**src/rtl/int_to_float.sv**
```systemverilog
// int_to_float: sequential signed-integer to IEEE-754 binary32 encoder.
//
// Accepts a 32-bit two's-complement integer over a ready/valid handshake,
// normalizes its magnitude one bit per cycle, then applies
// round-to-nearest-even. The result is presented on a second
// ready/valid handshake. Accept and output never overlap: a new input
// is taken only after the previous result has been consumed.
//
// Ports:
//   clk        rising-edge clock
//   reset      synchronous, active-high reset
//   in_valid   in_int is valid
//   in_ready   block can accept an input (high only while idle)
//   in_int     signed two's-complement integer (INT_W bits)
//   out_valid  out_result is valid
//   out_ready  consumer accepts out_result
//   out_result IEEE-754 word {sign, exp[7:0], frac[22:0]}
//
// Only XLEN = 32 and INT_W = 32 are supported.

module int_to_float #(
  parameter int XLEN  = 32,
  parameter int INT_W = 32
) (
  input  logic             clk,
  input  logic             reset,
  input  logic             in_valid,
  output logic             in_ready,
  input  logic [INT_W-1:0] in_int,
  output logic             out_valid,
  input  logic             out_ready,
  output logic [XLEN-1:0]  out_result
);

  // Biased exponent of a value whose leading one sits at bit INT_W-1.
  localparam logic [7:0] EXP_SEED = 8'(127 + INT_W - 1);

  typedef enum logic [1:0] {
    IDLE,
    NORM,
    ROUND,
    DONE
  } state_t;

  state_t            state, state_d;
  logic [INT_W-1:0]  mag, mag_d;
  logic [7:0]        exp_q, exp_d;
  logic              sign, sign_d;
  logic [XLEN-1:0]   result_d;

  // Rounding terms, only meaningful in ROUND (mag is normalized there).
  logic              lsb, guard, sticky, round_up;
  logic [24:0]       m24;

  assign in_ready  = (state == IDLE);
  assign out_valid = (state == DONE);

  assign lsb      = mag[8];
  assign guard    = mag[7];
  assign sticky   = |mag[6:0];
  assign round_up = guard && (sticky || lsb);
  // Extra top bit catches the carry when 24 ones round up.
  assign m24      = {1'b0, mag[31:8]} + {24'd0, round_up};

  // NOTE: every signal assigned here gets a default first, so no path
  // leaves it unassigned and no latch is inferred.
  always_comb begin
    state_d  = state;
    mag_d    = mag;
    exp_d    = exp_q;
    sign_d   = sign;
    result_d = out_result;

    unique case (state)
      IDLE: begin
        if (in_valid) begin
          sign_d = in_int[INT_W-1];
          // Unsigned wrap makes -2^31 come out as 0x80000000.
          mag_d  = in_int[INT_W-1] ? ('0 - in_int) : in_int;
          exp_d  = EXP_SEED;
          if (in_int == '0) begin
            // Zero has no leading one to find; emit +0 directly.
            result_d = '0;
            state_d  = DONE;
          end else begin
            state_d = NORM;
          end
        end
      end

      NORM: begin
        if (mag[INT_W-1]) begin
          state_d = ROUND;
        end else begin
          mag_d = {mag[INT_W-2:0], 1'b0};
          exp_d = exp_q - 8'd1;
        end
      end

      ROUND: begin
        if (m24[24]) begin
          // Mantissa overflowed to 2.0: renormalize by bumping exponent.
          result_d = {sign, exp_q + 8'd1, 23'd0};
        end else begin
          result_d = {sign, exp_q, m24[22:0]};
        end
        state_d = DONE;
      end

      DONE: begin
        if (out_ready) begin
          state_d = IDLE;
        end
      end

      default: state_d = IDLE;
    endcase
  end

  // NOTE: state registers use non-blocking assignments so every flop
  // samples the values from before this edge, independent of order.
  always_ff @(posedge clk) begin
    if (reset) begin
      state      <= IDLE;
      mag        <= '0;
      exp_q      <= '0;
      sign       <= 1'b0;
      out_result <= '0;
    end else begin
      state      <= state_d;
      mag        <= mag_d;
      exp_q      <= exp_d;
      sign       <= sign_d;
      out_result <= result_d;
    end
  end

endmodule

```
**config.mk**
```make
export PLATFORM = asap7
export DESIGN_NAME = int_to_float
export DESIGN_NICKNAME = d
export VERILOG_FILES = /design/src/rtl/int_to_float.sv
export SDC_FILE = /design/constraint.sdc
export NUM_CORES = 1
export LEC_CHECK = 0
export BUFFER_PORTS_ARGS = -buffer_cell BUFx4_ASAP7_75t_R
export CAP_MARGIN = 25
export CORE_MARGIN = 1
export CORE_UTILIZATION = 40
export CORNER = BC
export CTS_CLUSTER_SIZE = 16
export DETAILED_ROUTE_END_ITERATION = 8
export PLACE_DENSITY = 0.69
export SLEW_MARGIN = 20
export SYNTH_ARGS = -nofsm -noshare
export SYNTH_HDL_FRONTEND = slang
export SYNTH_SLANG_ARGS = --single-unit
```
**constraint.sdc**
```tcl
# times in ps, capacitances in fF
create_clock -name clk -period 270 [get_ports clk]
set_input_delay 13.5 -clock clk [delete_from_list [all_inputs] [get_ports clk]]
set_output_delay 13.5 -clock clk [all_outputs]
set_load 1 [all_outputs]
```
==> flow_metrics.py, run 1 <==
metrics = {
    "die": {
        "initial_utilization": 0.413,
        "die_area_um2": 218,
        "die_w_um": 14.8,
        "io_pins": 70,
        "fp-row-count": 46,
        "die_h_um": 14.8,
        "core_um2": 158,
    },
    "clocking": {
        "insertion_delay_ps": 46,
        "cts_max_path_buffers": 2,
        "root_buffer": "BUFx4",
        "path_clk_slew_ps": 17,
        "htree_levels": 3,
        "post_cts_resized": 0,
        "cts_sinks": 75,
        "cts_tree": "built",
        "cts_setup_buffers": 0,
        "cts_inserted_buffers": 9,
        "cts_hold_buf": 11,
    },
    "route": {
        "vias_per_cell": 7.10,
        "drcViolationCount": 0,
        "wl_m2_um": 538,
        "dr.pass1.iters": 4,
        "vias": 4790,
        "ant_nets": 0,
        "drtIter0Drc": 78,
        "wl_um": 1310,
        "wl_m3_um": 627,
        "wl_per_cell_um": 1.95,
        "wl_m4_um": 114,
    },
    "place": {
        "place_area_um2": 75.0,
        "hpwl_um": 1020,
        "gp_congestion": 0.532,
        "port_buffers": 69,
    },
    "critical_path": {
        "crit_arrival_ps": 286,
        "cp.required_ps": 308,
        "crit_path_end_kind": "register",
        "cp_max_fo": 6,
        "start_kind": "register",
        "critPathKind": "reg -> reg",
    },
    "logic_synthesis": {
        "synth_top_cells_by_area": "DFFHQNx1 (34%), XNOR2x2 (7.4%), OA21x2 (6.7%), OA22x2 (5.2%), AO32x1 (4.8%)",
        "syn_area_um2": 65.0,
        "synth_top_area_frac": 0.336,
        "synthCells": 489,
        "post-synth-top-count-cell": "DFFHQNx1",
        "ys_warn_count": 1,
        "avgSynthCellArea_um2": 0.133,
        "yosysTopAreaCell": "DFFHQNx1",
        "ys.flop_type": "DFFHQNx1",
        "async_flop_share": 0,
        "synth_fp_nets": 525,
        "synth_commonest_cells": "DFFHQNx1 (75), OA21x2 (43), INVx1 (41), XNOR2x2 (30)",
        "ys_ff_latch": 75,
        "seq_area_frac_synth": 0.336,
        "ys_types": 28,
    },
    "sta": {
        "finalClockSkew_ps": 2.54,
        "finalSetupTns_ps": 0,
        "slew_headroom": 0.715,
        "period_needed_ps": 248,
        "setup_viol": 0,
        "hold_viol_final": 0,
        "slew_violations": 0,
        "worstMarginPinSlew_ps": 91.1,
        "fin_crit_sh": 0.918,
        "hold_ws_ps": 2.73,
        "fmaxAchievable_ghz": 4.04,
        "rsz0062_at_grt": "false",
    },
    "flow_run": {
        "maxCapViolations": 0,
    },
    "layout": {
        "drive_gt1_frac": 0.479,
        "diodes": 0,
        "nets": 614,
        "syn2layout_area_growth_pct": 19.1,
        "final_design_area_no_fill_um2": 77.4,
        "n_fill_cell": 819,
    },
    "worst_hold_path": {
        "hold_path_class": "in -> reg",
    },
    "global_route": {
        "grt_use_total": 0.0768,
        "grt-ovfl-total": 0,
        "grt_max_degree": 34,
        "grt_pass1_wl_um": 2150,
        "grt_pass1_vias": 4441,
    },
    "outcome": {
        "status": "completed",
    },
    "power_and_ir_drop": {
        "p_per_area_nw_per_um2": 14000,
        "ir_drop_uv": 3300,
        "leakagePower_nw": 51.1,
    },
}
[sequential cells by signal (all words and copies together) (netlist names)]
| signal | count |
|---|---|
| mag | 32 |
| state | 2 |
| sign | 1 |
| exp_q | 8 |
| out_result | 32 |
[worst max-delay path, stage by stage, from the launching register on]
cell and delay [ps]:
DFFHQNx1 47, OR4x1 37, OR4x1 36, OR4x1 41
OR4x1 34, XOR2x2 26, AO32x1 17
[metrics by stage]
stage / util / setup slack, ps / std cells / power (mW)
floorplan: - / 6.14 / 489 / 0.754
global placement: 0.476 / 23.6 / 648 / 0.820
detailed placement: 0.476 / 21.1 / 648 / 0.824
CTS: 0.491 / 22.4 / 675 / 1.09
global route: 0.491 / 15.3 / 675 / 1.12
finish: 0.491 / 22.2 / 675 / 1.09
[kinds of logic after synthesis]
| kind of cell | share of synthesized area |
|---|---|
| xor gates and xnor gates | 0.101 |
| AOI/OAI and AO/OA | 0.279 |
| DFF | 0.336 |
| buffers and inverters | 0.0614 |
| and+or+nand+nor | 0.222 |
[path summary, 6_finish.rpt]
kind	from	slack (ps)	depth (start not counted)	to
min reg2reg	out_result[11]	44	2	out_result[11]
max reg2reg	mag[23]	22	6	out_result[28]
max	mag[23]	22	6	out_result[28]
min	out_ready	3	4	state[1]
[layout by cell type, fill, tap and decap left out]
cell type,instances
NOR2x1,22
OA22x2,23
AO32x1,27
BUFx3,28
OR4x1,29
AND2x2,19
OAI21x1,11
AND3x1,11
XOR2x2,11
OA221x2,1
DFFHQNx1,75
AO33x2,1
OA31x2,7
OR3x1,29
OR2x2,13
OR5x2,1
OA211x2,6
OR5x1,4
BUFx4f,1
BUFx12,1
BUFx2,15
AO21x1,5
NAND3x1,1
BUFx4,78
OAI22x1,17
AND4x1,3
AOI21x1,4
INVx1,41
NAND2x1,25
XNOR2x2,30
OA21x2,43
INVx3,1
[routing by layer]
metal / track usage / vias to the layer above / part of all wire
M1: - / 1954 / -
M2: 0.184 / 2550 / 0.41
M3: 0.148 / 251 / 0.48
M4: 0.0200 / 35 / 0.087
M5: 0.0222 / 0 / 0.026
M6: 0 / 0 / 0
M7: 0 / - / 0
[power breakdown]
part | switching (mW) | total (mW) | leakage [nW] | internal, mW
registers | 0.0327 | 0.499 | 12.3 | 0.466
logic | 0.141 | 0.313 | 37.6 | 0.172
clock network | 0.140 | 0.274 | 1.22 | 0.134
[cell type report]
class	instances	area [um2]	share of cell area
multi-input combinational	343	39.2	0.506
sequential	75	21.9	0.282
timing repair buffer	108	10.3	0.133
tap	92	2.68	0.0346
inverter	41	1.79	0.0232
clock buffer	15	1.56	0.0201
clock inverter	1	0.0729	0.000941
Note: power is estimated with default switching activity, not from simulation.
==> inputs of run 2 (changes only) <==
- clock period: 270 -> 210 ps (I/O delays scaled with it)
==> run 2 against run 1 <==
Compared with the run above: the run now ends with negative setup slack unresolved; global-route usage up 0.083 points; sequential cell count unchanged; register-to-register slack worse by 41 ps; die area did not move; via count is 4.3% higher; core utilization increased by 2.6 points; fmax is 8.3% higher; largest cell class unchanged.
==> flow_metrics.py, run 2 (synthesis results as in run 1) <==
metrics = {
    "power_and_ir_drop": {
        "power_frac_comb": 0.298,
        "seqPwrFrac": 0.426,
        "clock_power_share": 0.276,
        "leakagePower_nw": 56.9,
        "cellInternalPower_mw": 1.07,
        "p_per_area_nw_per_um2": 18100,
        "switching_share": 0.277,
        "ir_drop_uv": 5680,
        "switchingPower_mw": 0.410,
        "power_mw": 1.48,
    },
    "die": {
        "core_um2": 158,
        "initial_utilization": 0.413,
        "die_area_um2": 218,
        "io_pins": 70,
        "fp-row-count": 46,
        "die_w_um": 14.8,
        "die_h_um": 14.8,
    },
    "clocking": {
        "cts_tree": "built",
        "cts_inserted_buffers": 9,
        "cts_max_path_buffers": 2,
        "htree_levels": 3,
        "root_buffer": "BUFx4",
        "insertion_delay_ps": 47,
        "cts_sinks": 75,
        "path_clk_slew_ps": 18,
    },
    "route": {
        "ant_nets": 0,
        "drcViolationCount": 0,
        "vias_per_cell": 6.98,
        "wl_per_cell_um": 1.88,
        "wl_m2_um": 558,
        "vias": 4998,
        "dr.max_layer_used": "M5",
        "dr.pass1.iters": 4,
        "drtIter0Drc": 103,
        "wl_um": 1350,
        "wl_m3_um": 643,
        "wl_m4_um": 116,
    },
    "worst_hold_path": {
        "min_from": "in_int[11]",
        "hold_path_class": "in -> reg",
    },
    "global_route": {
        "grt_pass1_vias": 4730,
        "grt_pass1_wl_um": 2200,
        "grt_use_total": 0.0777,
        "grt_max_degree": 34,
        "grt-ovfl-total": 0,
    },
    "critical_path": {
        "cpMaxStageDelayCell": "OR5x2",
        "crit_arrival_ps": 267,
        "cp_slowest_stage_delay_ps": 42,
        "crit_path_start": "mag[11]",
        "crit_end": "out_result[22]",
        "r2r_slack_ps": -19,
        "r2r-end": "out_result[22]",
        "critPathKind": "reg -> reg",
        "crit_path_end_kind": "register",
        "path_cells": "OR5x2, BUFx3, OR3x2, OR4x1, OR3x1, XOR2x2, AO32x1",
        "start_kind": "register",
        "reg2reg_from": "mag[11]",
        "cp.required_ps": 248,
        "ff2ff_path_depth": 7,
        "cp_max_fo": 4,
    },
    "place": {
        "dpl.cell_count": 683,
        "hpwl_um": 1070,
        "gp_congestion": 0.534,
        "pre_cts_ws_ps": -19.9,
        "port_buffers": 69,
    },
    "sta": {
        "setup_ws_ps": -18.7,
        "worstMarginPinSlew_ps": 86.0,
        "slew_violations": 0,
        "fin_crit_sh": 1.09,
        "rsz0062_at_grt": "true",
        "hold_viol_final": 0,
        "period_needed_ps": 229,
        "slew_headroom": 0.731,
        "hold_ws_ps": 1.92,
        "fmaxAchievable_ghz": 4.37,
        "setup_viol": 10,
        "finalClockSkew_ps": 3.12,
    },
    "outcome": {
        "violations": "negative setup slack",
        "status": "finished, violations left",
    },
    "layout": {
        "syn2layout_area_growth_pct": 25.3,
        "diodes": 0,
        "nets": 655,
        "instances_no_fill": 716,
        "largestRegisters": "mag x32, out_result x32, exp_q x8",
        "drive_gt1_frac": 0.521,
        "utilization": 0.517,
        "layout_commonest_cell": "BUFx4",
        "mostFrequentLayoutCells": "BUFx4 (78), DFFHQNx1 (73), BUFx3 (64)",
        "n_fill_cell": 794,
    },
    "flow_run": {
        "maxCapViolations": 0,
    },
}
[run 2: repair_timing]
item                                    in CTS  in global routing
hold endpoints to repair                    12                  0
endpoints found under the setup margin      12                 12
pin swaps                                   11                  7
setup buffers                                4                  0
hold buffers                                14                  0
gates resized for setup                      1                  0
[run 2: power groups by stage]
stage               sequential (mW)  combinational, mW  clock (mW)
detailed placement            0.649              0.435           0
global route                  0.631              0.459       0.429
global placement              0.647              0.432           0
CTS                           0.629              0.441       0.412
finish                        0.629              0.440       0.408
floorplan                     0.661              0.309           0
[run 2: how the worst min path moves through the flow]
stage,to,slack [ps],depth (start not counted)
2_1_floorplan,mag[27],21,2
3_3_place_gp,mag[9],41,3
3_5_place_dp,mag[9],41,3
4_1_cts,mag[13],0.1,4
5_1_grt,mag[16],0.6,4
6_report,mag[11],2,4
[run 2: layout make-up]
| type | count | area [um2] | share of cell area |
|---|---|---|---|
| Inverter | 41 | 1.79 | 0.0220 |
| Timing Repair Buffer | 149 | 14.0 | 0.171 |
| Multi-Input combinational cell | 343 | 39.2 | 0.481 |
| Clock buffer | 16 | 1.95 | 0.0240 |
| Sequential cell | 75 | 21.9 | 0.269 |
| Tap cell | 92 | 2.68 | 0.0329 |
[run 2: routing by layer]
| layer | vias up | GRT usage |
|---|---|---|
| M1 | 2036 | - |
| M2 | 2687 | 0.179 |
| M3 | 239 | 0.154 |
| M4 | 36 | 0.0230 |
| M5 | 0 | 0.0201 |
| M6 | 0 | 0 |
| M7 | - | 0 |
[run 2: metrics by stage]
step	cell area (um2)	TNS (ps)
finish	81.5	-86.8
global route	81.5	-133
CTS	81.6	-102
global placement	78.3	-110
floorplan	65.1	-325
detailed placement	78.3	-132
[run 2: worst max-delay path: cells and delay by family, from the launching register on]
kind                      cells  cell delay, ps
AOI/OAI and AO/OA             1              17
xor gates and xnor gates      1              24
DFF                           1              40
and+or+nand+nor               4             122
buffers and inverters         1              16
